## config.mk

```make
export PLATFORM = asap7
export DESIGN_NAME = tpu_instr_feeder
export DESIGN_NICKNAME = d
export VERILOG_FILES = /design/src/rtl/tpu_pkg.sv /design/src/rtl/tpu_sync_fifo.sv /design/src/rtl/tpu_instr_feeder.sv
export SDC_FILE = /design/constraint.sdc
export NUM_CORES = 1
export LEC_CHECK = 0
export CAP_MARGIN = 20
export CORE_UTILIZATION = 55
export CORNER = TC
export CTS_CLUSTER_DIAMETER = 50
export DETAILED_ROUTE_END_ITERATION = 10
export DONT_BUFFER_PORTS = 1
export GPL_ROUTABILITY_DRIVEN = 0
export PLACE_DENSITY = 0.76
export SLEW_MARGIN = 25
export SYNTH_ARGS = -nofsm -noshare
export SYNTH_HDL_FRONTEND = slang
export SYNTH_SLANG_ARGS = --single-unit
```

## constraint.sdc

```tcl
# times in ps, capacitances in fF
create_clock -name clk -period 306 [get_ports clk]
set_input_delay 15.3 -clock clk [delete_from_list [all_inputs] [get_ports clk]]
set_output_delay 15.3 -clock clk [all_outputs]
set_load 0.5 [all_outputs]
```

## src/rtl/tpu_pkg.sv

```systemverilog
// tpu_pkg: shared tpu constants and instruction-assembler state encoding
package tpu_pkg;
  localparam int DATA_WIDTH = 8;
  localparam int ACC_WIDTH = 8;
  localparam int INSTR_WIDTH = 16;
  localparam logic [INSTR_WIDTH-1:0] NOP_INSTR = 16'h0000;
  typedef enum logic {EXP_LO, EXP_HI} asm_state_e;
endpackage

```

## src/rtl/tpu_sync_fifo.sv

```systemverilog
// tpu_sync_fifo: synchronous FIFO with count-derived full/empty and sync clear
module tpu_sync_fifo #(
  parameter int WIDTH = 16,
  parameter int DEPTH = 4,
  localparam int AW = $clog2(DEPTH)
) (
  input  logic             clk,
  input  logic             rst,
  input  logic             clr,
  input  logic             push,
  input  logic             pop,
  input  logic [WIDTH-1:0] din,
  output logic [WIDTH-1:0] dout,
  output logic             full,
  output logic             empty,
  output logic [AW:0]      count
);
  logic [WIDTH-1:0] mem_q [DEPTH];
  logic [AW-1:0] wr_q, rd_q;
  logic [AW:0] count_q;
  logic do_push, do_pop;
  assign empty = count_q == '0;
  assign full = count_q == (AW+1)'(DEPTH);
  assign do_push = push && !full;
  assign do_pop = pop && !empty;
  assign dout = mem_q[rd_q];
  assign count = count_q;
  // pointers wrap naturally because DEPTH is a power of two
  always_ff @(posedge clk) begin
    if (rst || clr) begin
      wr_q <= '0;
      rd_q <= '0;
      count_q <= '0;
    end else begin
      if (do_push) wr_q <= wr_q + 1'b1;
      if (do_pop) rd_q <= rd_q + 1'b1;
      count_q <= count_q + {{AW{1'b0}}, do_push} - {{AW{1'b0}}, do_pop};
    end
  end
  // storage needs no reset; stale entries are unreachable once pointers clear
  always_ff @(posedge clk) begin
    if (do_push) mem_q[wr_q] <= din;
  end
endmodule

```

## src/rtl/tpu_instr_feeder.sv

```systemverilog
// tpu_instr_feeder: assembles host bytes into instructions and issues one per cycle
module tpu_instr_feeder
  import tpu_pkg::*;
#(
  parameter int FIFO_DEPTH = 4,
  parameter int INSTR_WIDTH = 16
) (
  input  logic                         clk,
  input  logic                         rst,
  input  logic [7:0]                   byte_in,
  input  logic                         byte_valid,
  output logic                         byte_ready,
  input  logic                         issue_en,
  input  logic                         flush,
  output logic [INSTR_WIDTH-1:0]       instruction,
  output logic [$clog2(FIFO_DEPTH):0]  fifo_count,
  output logic                         busy,
  output logic [7:0]                   issued_count
);
  asm_state_e state_q, state_d;
  logic [7:0] lo_q, lo_d, issued_q, issued_d;
  logic [INSTR_WIDTH-1:0] instr_q, instr_d, head;
  logic full, empty, accept, push, pop;
  tpu_sync_fifo #(.WIDTH(INSTR_WIDTH), .DEPTH(FIFO_DEPTH)) u_fifo (
    .clk(clk),
    .rst(rst),
    .clr(flush),
    .push(push),
    .pop(pop),
    .din({byte_in, lo_q}),
    .dout(head),
    .full(full),
    .empty(empty),
    .count(fifo_count)
  );
  // handshake, assembler next state and issue selection; ready ignores issue_en so a full FIFO always blocks the high byte
  always_comb begin
    byte_ready = !rst && !flush && (state_q == EXP_LO || !full);
    accept = byte_valid && byte_ready;
    push = accept && state_q == EXP_HI;
    pop = issue_en && !empty && !flush;
    state_d = flush ? EXP_LO : accept ? (state_q == EXP_LO ? EXP_HI : EXP_LO) : state_q;
    lo_d = accept && state_q == EXP_LO ? byte_in : lo_q;
    instr_d = pop ? head : NOP_INSTR;
    issued_d = flush ? '0 : issued_q + {7'd0, pop && head != NOP_INSTR};
  end
  // state and issue registers
  always_ff @(posedge clk) begin
    if (rst) begin
      state_q <= EXP_LO;
      lo_q <= '0;
      instr_q <= NOP_INSTR;
      issued_q <= '0;
    end else begin
      state_q <= state_d;
      lo_q <= lo_d;
      instr_q <= instr_d;
      issued_q <= issued_d;
    end
  end
  assign instruction = instr_q;
  assign issued_count = issued_q;
  assign busy = fifo_count != '0 || state_q == EXP_HI;
endmodule

```

# --- Yosys cells after proc, flatten, opt, wreduce, memory -nomap -nowiden ---
# Memories as Yosys holds them, arrays and structs flattened. A register that Yosys moved wholly into a read port is not among the register bits.
# Index checks and enable logic that the tools add are counted.
totals:
  memories: 1
  inputBits: 13
  output_inout_bits: 29
  word_cells: 43
  mem_bits_rw: 64
  ff_bits: 40
classes:
  reduce_logical: 22
  muxes: 5
  bitwise: 2
  n_addsub: 5
  n_eq_ne: 1
mem_list:
  columns: ["name", "depth", "word_bits", "rd", "rd_ports_with_merged_regs", "wr", "line", "rtl"]
  rows:
  - ["u_fifo.mem_q", 4, 16, 1, 1, 1, "tpu_sync_fifo.sv:18", "logic [WIDTH-1:0] mem_q [DEPTH];"]
ops:
  columns: ["cell", "n"]
  rows:
  - ["nonzero test 16 bit", 1]
  - ["logical AND 1 bit", 10]
  - ["adder 8 x 1 -> 8 bit", 1]
  - ["adder 2 x 1 -> 2 bit (second input constant)", 2]
  - ["logical NOT 1 bit", 4]
  - ["2-to-1 mux 2 bit", 2]
  - ["OR reduction 2 bit", 2]
  - ["adder 3 x 1 -> 3 bit", 1]
  - ["equality test 3 bit (second input constant)", 1]
  - ["logical NOT 3 bit", 1]
  - ["logical OR 1 bit", 3]
  - ["2-to-1 mux 1 bit", 3]
  - ["nonzero test 3 bit", 1]
  - ["subtractor 3 x 1 -> 3 bit", 1]
  - ["NOT 1 bit", 2]

# --- Depth between registers and ports, before layout ---
# Gate-level depths: netlist of run 1.
depth:
  depth_word: 9
  mapped_depth: 10
  depth_no_buf: 8

# --- Cells and area by module ---
# From an unflattened synthesis of run 1, not the netlist that was laid out.
hier_totals:
  hier_cells: 561
  hier_area_um2: 70.786
by_module_without_submodules:
  columns: ["module", "area_each_um2", "instances", "cells_each", "seq_area_each_um2"]
  rows:
  - ["tpu_sync_fifo", 50.272, 1, 404, 21.287]
  - ["tpu_instr_feeder", 20.514, 1, 157, 9.623]

# --- Worst setup path after synthesis of run 1 ---
# Ideal clock, no wire load.
synth_timing:
  path_kind: "register to register"
  start: "register (tool-made name)"
  end: "register issued_q[6] (netlist: issued_count[6])"
  t_arrival_ps: 333.5
  path_buffers: 2
  setup_time_ps: 6.8
  stages_incl_launch_ff: 10
  synth_period_minus_slack_ps: 340.3
  slack_ps: -34.3
  required_time_ps: 299.2
  path_cell_list: "DFFHQNx1 -> INVx2 -> BUFx2 -> OA211x2 -> OR4x1 -> OR4x2 -> NOR2x2 -> BUFx6f -> OAI21x1 -> OA211x2"
synth_rtl:
  columns: ["element", "line", "rtl"]
  rows:
  - ["end signal: assignment", "tpu_instr_feeder.sv:58", "issued_q <= issued_d;"]
  - ["end: declaration", "tpu_instr_feeder.sv:21", "logic [7:0] lo_q, lo_d, issued_q, issued_d;"]

==> impl_metrics.json, run 1 <==
{
  "grt_overflow": 0,
  "syn-instance-count": 507,
  "dp_slack_ps": -37.2,
  "power_mw": 0.816,
  "start_kind": "flip-flop",
  "crit_path_end_kind": "flip-flop",
  "antenna_cells": 0,
  "ir_drop_mv": 9.06,
  "cp_data_required_time_ps": 370,
  "dp_hpwl_um": 821,
  "arrival_ps": 413,
  "rr_worst_depth": 9,
  "synth_seq_area_share_pct": 45.9,
  "whs_endpoint": "u_fifo.wr_q[0]",
  "r2r_slack_ps": -44,
  "final_cell_mix": "DFFHQNx1, NAND2x1, INVx1, OA21x2, OA211x2",
  "cts_buffers": 9,
  "ant_nets": 0,
  "fmax_mhz": 2860,
  "rsz0062_at_grt": "true",
  "violations": "negative setup slack",
  "die_h_um": 13.1,
  "worst_pin_slew_ps": 87.0,
  "holdCritStartpoint": "flush",
  "dp_cells": 582,
  "slowest_stage": "DFFHQNx2",
  "path_cells": "BUFx6f > NAND2x1 > OA211x2 > OR4x1 > OR5x1 > NOR2x2 > BUFx6f > OAI21x1 > OA211x2",
  "slew_headroom_pct": 72.8,
  "clk_latency_ps": 67,
  "io_pins": 42,
  "drt_iter0_drc": 112,
  "synth_cell_type_count": 29,
  "routed-via-count": 4374,
  "first_pass_iters": 4,
  "stdcell_count": 641,
  "wl_per_cell_um": 1.90,
  "root_buffer": "BUFx4",
  "p_per_area_mw_per_mm2": 10800,
  "final-setup-viol-count": 8,
  "path_class": "flip-flop to flip-flop",
  "die_w_um": 13.1,
  "syn_area_sq_um": 67.3,
  "core_area_sq_um": 119,
  "timing.rr.end": "issued_count[0]",
  "fillCellCount": 591,
  "yosysWarningCount": 1,
  "timing.setup.tns_ps": -316,
  "grt_pass1_wl_mm": 1.97,
  "fin_skew_ps": 4.95,
  "layout_commonest_cell": "DFFHQNx1",
  "start_util_pct": 56.6,
  "finalNetCount": 570,
  "routed_wl_mm": 1.22,
  "p_leak_nw": 76.9,
  "slew_viol_final": 0,
  "htree_levels": 3,
  "syn_nets": 521,
  "synthToLayoutAreaGrowth_pct": 12.0,
  "placed_area_sq_um": 69.6,
  "track_usage_pct": 9.14,
  "cts_tree": "done",
  "numPortBuffers": 0,
  "critical_path.top_delay_family": "simple AND/OR/NAND/NOR gates",
  "drive_above_1_share_pct": 38.1,
  "routed_via_density": 6.82,
  "grt_pass1_vias": 4071,
  "hold_viol": 0,
  "hold_class": "primary input to flip-flop",
  "clockBufferDepth": 2,
  "min_path_cells": 3,
  "slowest_delay_ps": 70,
  "worstPathMaxFanout": 24,
  "drcViolationCount": 0,
  "die-area_sq_um": 171,
  "critPathBufInv": 2,
  "syn_area_per_cell_sq_um": 0.133,
  "layout_min_cycle_time_ps": 350,
  "setup_ws_ps": -43.5,
  "cts.sinks": 106,
  "fin_area_sq_um": 75.5,
  "ys_ff_latch": 106,
  "outcome": "complete, but fails checks",
  "period_share_pct": 114,
  "path_clk_slew_ps": 30,
  "fp-row-count": 40,
  "max_cap_violations": 0,
  "grt_max_degree": 27,
  "path_depth": 9
}
==> worst max path at each step <==
stage / start / endpoint / slack [ps]
floorplan: flip-flop / issued_count[6] / -31
global placement: flip-flop / issued_count[0] / -34
detailed placement: flip-flop / issued_count[0] / -37
CTS: flip-flop / issued_count[0] / -40
global route: flip-flop / issued_count[0] / -50
finish: flip-flop / issued_count[0] / -44
==> cells by family after synthesis <==
group                      synth area share (%)
buffers and inverters                      9.07
adders and majority gates                 0.303
and+or+nand+nor                            21.2
AOI/OAI and AO/OA                          22.4
xor gates and xnor gates                   1.19
DFF                                        45.9
==> stage by stage <==
stage	utilization [%]	hold slack, ps
after CTS	63.1	0.519
final	63.4	4.86
after global placement	58.5	23.5
after floorplan	-	22.4
after global routing	63.4	1.02
after detailed placement	58.5	23.9
==> cells in the mapped netlist, drive strengths merged <==
library cell	n	area, sq um
AND2	17	1.49
DFFHQN	106	30.9
AND3	23	2.01
FA	1	0.204
XOR2	2	0.321
OR4	12	1.24
NAND3	1	0.160
NOR2	11	1.02
XNOR2	3	0.481
OAI21	9	1.05
BUF	33	3.21
OA21	48	4.90
AO21	11	0.962
OR2	5	0.437
AND4	1	0.102
OA211	46	5.37
INV	66	2.90
NAND2	69	6.04
AOI21	24	2.80
OR5	3	0.350
OR3	16	1.40
==> layout make-up <==
class,instances,area [sq um],area share (%)
tap,80,2.33,3.09
clock buffer,14,2.08,2.76
multi-input combinational,302,30.5,40.4
sequential,106,30.9,41.0
inverter,66,2.90,3.85
clock inverter,2,0.423,0.560
timing repair buffer,71,6.27,8.31
==> tightest hold or removal path: stages <==
cell    delay [ps]
NOR2x1          25
BUFx3           33
AND3x1          16
==> sequential cells by signal, summed over array words and instances, names as in the netlist, named ones only <==
signal,cells
lo_q,8
instruction,16
u_fifo.count,3
issued_count,8
u_fifo.mem_q,64
state_q,1
u_fifo.wr_q,2
u_fifo.rd_q,2
==> per-layer routing <==
metal | global-route usage [%] | part of all wire, % | wire length [um]
M5 | 2.98 | 2.4 | 29
M7 | 0 | 0 | 0
M3 | 17.8 | 48 | 589
M6 | 0 | 0 | 0
M4 | 2.43 | 8.6 | 105
M2 | 21.5 | 41 | 496
==> power by group <==
group	switching (mW)	leakage [nW]	internal (mW)
combinational	0.0340	50.6	0.0534
sequential	0.0177	23.2	0.439
clock	0.135	3.12	0.137
==> what timing repair did <==
action	4_1_cts	5_1_grt
pin swaps	0	2
endpoints found under the setup margin	8	18
setup buffers	0	1
hold endpoints to repair	60	2
hold buffers	40	2
gates resized for setup	2	1
gates cloned	0	0
(Power assumes the default switching activity.)
==> run 2, diff against run 1 <==
- CTS_CLUSTER_DIAMETER: 50 -> 40
- clock period: 306 -> 320 ps (I/O delays scaled with it)
==> run 2 against run 1 <==
Compared with the run above: the run still ends with negative setup slack unresolved; maximum frequency down 0.31%; combinational power barely moved; via count down 0.75%; design area down 0.50%; largest cell class unchanged.
==> impl_metrics.json, run 2 (synthesis gave the netlist of run 1 again) <==
{
  "fmax_mhz": 2850,
  "drt_iter0_drc": 133,
  "die_h_um": 13.1,
  "dp_cells": 573,
  "die-area_sq_um": 171,
  "numPortBuffers": 0,
  "grt_max_degree": 39,
  "cp_data_required_time_ps": 386,
  "period_share_pct": 110,
  "internal_power_mw": 0.652,
  "p_clk_share_pct": 37.2,
  "fillCellCount": 617,
  "p_leak_nw": 75.8,
  "hold_class": "primary input to flip-flop",
  "path_clk_slew_ps": 31,
  "p_switching_mw": 0.182,
  "max_cap_violations": 0,
  "arrival_ps": 416,
  "cts.sinks": 106,
  "first_pass_iters": 4,
  "io_pins": 42,
  "dp_hpwl_um": 812,
  "clockBufferDepth": 2,
  "core_area_sq_um": 119,
  "final-setup-viol-count": 8,
  "finalNetCount": 567,
  "routed_via_density": 6.80,
  "largest-register": "u_fifo.mem_q",
  "final_cell_mix": "DFFHQNx1, NAND2x1, INVx1, OA21x2, BUFx2",
  "grt_pass1_wl_mm": 1.91,
  "slew_viol_final": 0,
  "die_w_um": 13.1,
  "largest_reg_flops": 64,
  "regArea_sq_um": 30.9,
  "start_util_pct": 56.6,
  "multi_input_area_sq_um": 30.4,
  "comb_power_share_pct": 10.5,
  "worstPathMaxFanout": 38,
  "outcome": "complete, but fails checks",
  "path_class": "flip-flop to flip-flop",
  "fin_skew_ps": 5.27,
  "rr_worst_depth": 9,
  "htree_levels": 3,
  "drive_above_1_share_pct": 37.6,
  "slew_headroom_pct": 57.5,
  "worst_pin_slew_ps": 136,
  "routed_wl_mm": 1.20,
  "power_mw": 0.834,
  "clk_latency_ps": 67,
  "cts_tree": "done",
  "ant_nets": 0,
  "wl_per_cell_um": 1.88,
  "min_path_cells": 3,
  "layout_min_cycle_time_ps": 351,
  "violations": "negative setup slack",
  "grt_overflow": 0,
  "hold_viol": 0,
  "fin_util_pct": 63.1,
  "antenna_cells": 0,
  "ir_drop_mv": 9.78,
  "grt_pass1_vias": 3985,
  "p_seq_share_pct": 52.4,
  "cts_buffers": 9,
  "start_kind": "flip-flop",
  "switching_share_pct": 21.9,
  "setup_ws_ps": -30.6,
  "synthToLayoutAreaGrowth_pct": 11.5,
  "root_buffer": "BUFx4",
  "drcViolationCount": 0,
  "fp-row-count": 40,
  "layout_commonest_cell": "DFFHQNx1",
  "routed-via-count": 4341,
  "p_per_area_mw_per_mm2": 11100,
  "crit_path_end_kind": "flip-flop",
  "track_usage_pct": 8.80,
  "stdcell_count": 638,
  "rsz0062_at_grt": "true"
}
run 2: path summary, 6_finish.rpt:
kind	from	end	slack (ps)
max reg2reg	flip-flop	issued_count[0]	-31
max	flip-flop	issued_count[0]	-31
min	byte_in[3]	lo_q[3]	4
min reg2reg	u_fifo.mem_q[3][7]	u_fifo.mem_q[3][7]	53
run 2: per-stage QoR:
step                      setup slack, ps  hold WS (ps)  setup TNS [ps]  area (sq um)
after floorplan                     -17.3          23.1            -104          67.4
after global placement              -16.3          24.4            -102          68.6
after detailed placement            -20.8          24.5            -132          68.6
after CTS                           -24.6         0.185            -153          74.8
after global routing                -34.8         0.157            -239          75.1
final                               -30.6          3.54            -200          75.1
run 2: critical path: stages, from the launching register on:
cell and delay, ps:
DFFHQNx2 67, BUFx10 35, NAND2x1 14, OA211x2 39, OR4x1 38, OR4x2 51
NOR2x2 17, BUFx6f 27, OAI21x1 11, OA211x2 38
run 2: layer usage:
layer  up-vias  wire, um  track usage, %  part of all wire, %
M3         210       560            16.8                   47
M6           0         0               0                    0
M1        1774         -               -                    -
M2        2326       505            21.2                   42
M5           0        21            1.72                  1.8
M7           -         0               0                    0
M4          31       111            3.43                  9.3
run 2: cell type report:
class | count | share of cell area, %
clock buffer | 15 | 3.67
sequential | 106 | 41.2
timing repair buffer | 68 | 7.54
inverter | 66 | 3.86
multi-input combinational | 302 | 40.5
tap | 80 | 3.11
clock inverter | 1 | 0.155
run 2: power by group through the flow:
stage	Combinational [mW]	Clock [mW]	Sequential, mW
finish	0.0874	0.310	0.437
global placement	0.0691	0	0.454
global route	0.0914	0.322	0.438
CTS	0.0861	0.311	0.437
floorplan	0.0633	0	0.452
detailed placement	0.0705	0	0.454
run 2: what timing repair did:
action                                  4_1_cts  5_1_grt
hold buffers                                 45        3
hold endpoints to repair                     51        3
setup buffers                                 0        1
endpoints found under the setup margin        8        9
pin swaps                                     0        0
gates cloned                                  0        0
resized for setup                             1        0
==> run 3, diff against run 2 <==
- CELL_PAD_IN_SITES_DETAIL_PLACEMENT: default -> 0
- CELL_PAD_IN_SITES_GLOBAL_PLACEMENT: default -> 1
- CORE_UTILIZATION: 55 -> 45
- PLACE_DENSITY: 0.76 -> default
- PLACE_DENSITY_LB_ADDON: default -> 0.1
==> run 3 against run 2 <==
Compared with the run above: the flow still finishes with violations (negative setup slack); largest cell class unchanged; core utilization down 13 points; via count down 1.4%; power down 12%; register-to-register slack about the same.
==> impl_metrics.json, run 3 (synthesis gave the netlist of run 1 again) <==
{
  "die_w_um": 14.2,
  "cts_buffers": 9,
  "dp_hpwl_um": 860,
  "layout_min_cycle_time_ps": 350,
  "slew_headroom_pct": 57.9,
  "critical_path.top_delay_family": "simple AND/OR/NAND/NOR gates",
  "grt_use_m2_pct": 19.7,
  "fmax_mhz": 2850,
  "start_util_pct": 45.4,
  "dp_cells": 585,
  "grt_pass1_vias": 4082,
  "slowest_stage": "DFFHQNx2",
  "clockBufferDepth": 2,
  "timing.hold.ws_ps": 4.19,
  "p_per_area_mw_per_mm2": 9820,
  "fp-row-count": 45,
  "p_leak_nw": 74.7,
  "grt.m4_usage_pct": 2.64,
  "io_pins": 42,
  "numPortBuffers": 0,
  "synthToLayoutAreaGrowth_pct": 10.5,
  "drt_iter0_drc": 68,
  "r2r_slack_ps": -30,
  "routed_via_density": 6.63,
  "worst_pin_slew_ps": 135,
  "worstPathMaxFanout": 37,
  "path_class": "flip-flop to flip-flop",
  "drcViolationCount": 0,
  "timing.setup.tns_ps": -195,
  "max_cap_violations": 0,
  "stdcell_count": 646,
  "cts.sinks": 106,
  "track_usage_pct": 8.04,
  "dp_slack_ps": -21.0,
  "layout_commonest_cell": "DFFHQNx1",
  "routed-via-count": 4282,
  "ir_drop_mv": 2.53,
  "start_kind": "flip-flop",
  "path_cells": "BUFx10 > NAND2x1 > OA211x2 > OR4x1 > OR4x2 > NOR2x2 > BUFx6f > OAI21x1 > OA211x2",
  "outcome": "complete, but fails checks",
  "grt_overflow": 0,
  "grt_max_degree": 38,
  "use_m3_pct": 14.9,
  "violations": "negative setup slack",
  "top_usage_layer": "M2",
  "die-area_sq_um": 203,
  "arrival_ps": 412,
  "finalNetCount": 565,
  "crit_path_end_kind": "flip-flop",
  "wl_per_cell_um": 1.93,
  "path_clk_slew_ps": 30,
  "ant_nets": 0,
  "slew_viol_final": 0,
  "crit_top_cell": "OA211x2",
  "clk_latency_ps": 66,
  "fin_skew_ps": 4.83,
  "final-setup-viol-count": 8,
  "rsz0062_at_grt": "true",
  "drive_above_1_share_pct": 37.6,
  "cts_tree": "done",
  "slowest_delay_ps": 65,
  "grt_pass1_wl_mm": 2.01,
  "critPathBufInv": 2,
  "crit_end": "issued_count[0]",
  "root_buffer": "BUFx4",
  "hold_class": "primary input to flip-flop",
  "largest_reg_flops": 64,
  "rr_worst_depth": 9,
  "holdCritStartpoint": "flush",
  "final_cell_mix": "DFFHQNx1, NAND2x1, INVx1, OA21x2, OA211x2",
  "timing.rr.end": "issued_count[0]",
  "die_h_um": 14.2,
  "core_area_sq_um": 148,
  "routed_wl_mm": 1.25,
  "antenna_cells": 0,
  "setup_ws_ps": -30.4,
  "fin_util_pct": 50.2,
  "first_pass_iters": 4,
  "cp_data_required_time_ps": 382,
  "path_depth": 9,
  "hold_viol": 0,
  "period_share_pct": 110,
  "largest-register": "u_fifo.mem_q",
  "htree_levels": 3
}
[run 3: cell count changes in the layout (fill, tap and decap cells not counted)]
cell     delta
INVx6       -1
BUFx6f      +2
NAND3x2     +1
BUFx10      -1
NAND3x1     -1
BUFx4f      +4
BUFx2       -4
BUFx24      -3
INVx3       +1
[run 3: cell type report]
cell class	instances	area, sq um
fill	780	73.9
clock inverter	1	0.0729
timing repair buffer	66	5.79
tap	90	2.62
multi-input combinational	302	30.5
clock buffer	15	1.57
sequential	106	30.9
inverter	66	2.90
[run 3: metal layers]
metal / vias up / wire length, um
M7: - / 0
M6: 0 / 0
M5: 0 / 24
M4: 24 / 82
M3: 159 / 568
M2: 2330 / 574
M1: 1769 / -
[run 3: how the worst min path moves through the flow]
stage	endpoint	cells after the start
2_1_floorplan	u_fifo.count[1]	2
3_3_place_gp	u_fifo.mem_q[0][9]	1
3_5_place_dp	u_fifo.mem_q[0][8]	1
4_1_cts	lo_q[7]	3
5_1_grt	lo_q[5]	3
6_report	u_fifo.count[0]	4
[run 3: worst min-delay path: cells and delay by family]
family / cells / cell delay (ps)
buffers and inverters: 2 / 30
AND/OR/NAND/NOR: 2 / 42
[run 3: stage by stage]
step / area (sq um) / total power [mW]
5_1_grt: 74.4 / 0.749
3_5_place_dp: 69.3 / 0.524
4_1_cts: 74.0 / 0.733
3_3_place_gp: 69.3 / 0.523
2_1_floorplan: 67.4 / 0.515
6_report: 74.4 / 0.731
[run 3: power breakdown]
part	switching (mW)	internal (mW)	leakage, nW
combinational	0.0325	0.0535	49.6
clock	0.125	0.0837	1.90
sequential	0.0169	0.420	23.2
[run 3: timing repair]
item,CTS,global route
hold buffers,42,1
endpoints found under the setup margin,8,12
cloned,0,0
hold endpoints to repair,67,1
setup buffers,0,2
gates resized for setup,0,2
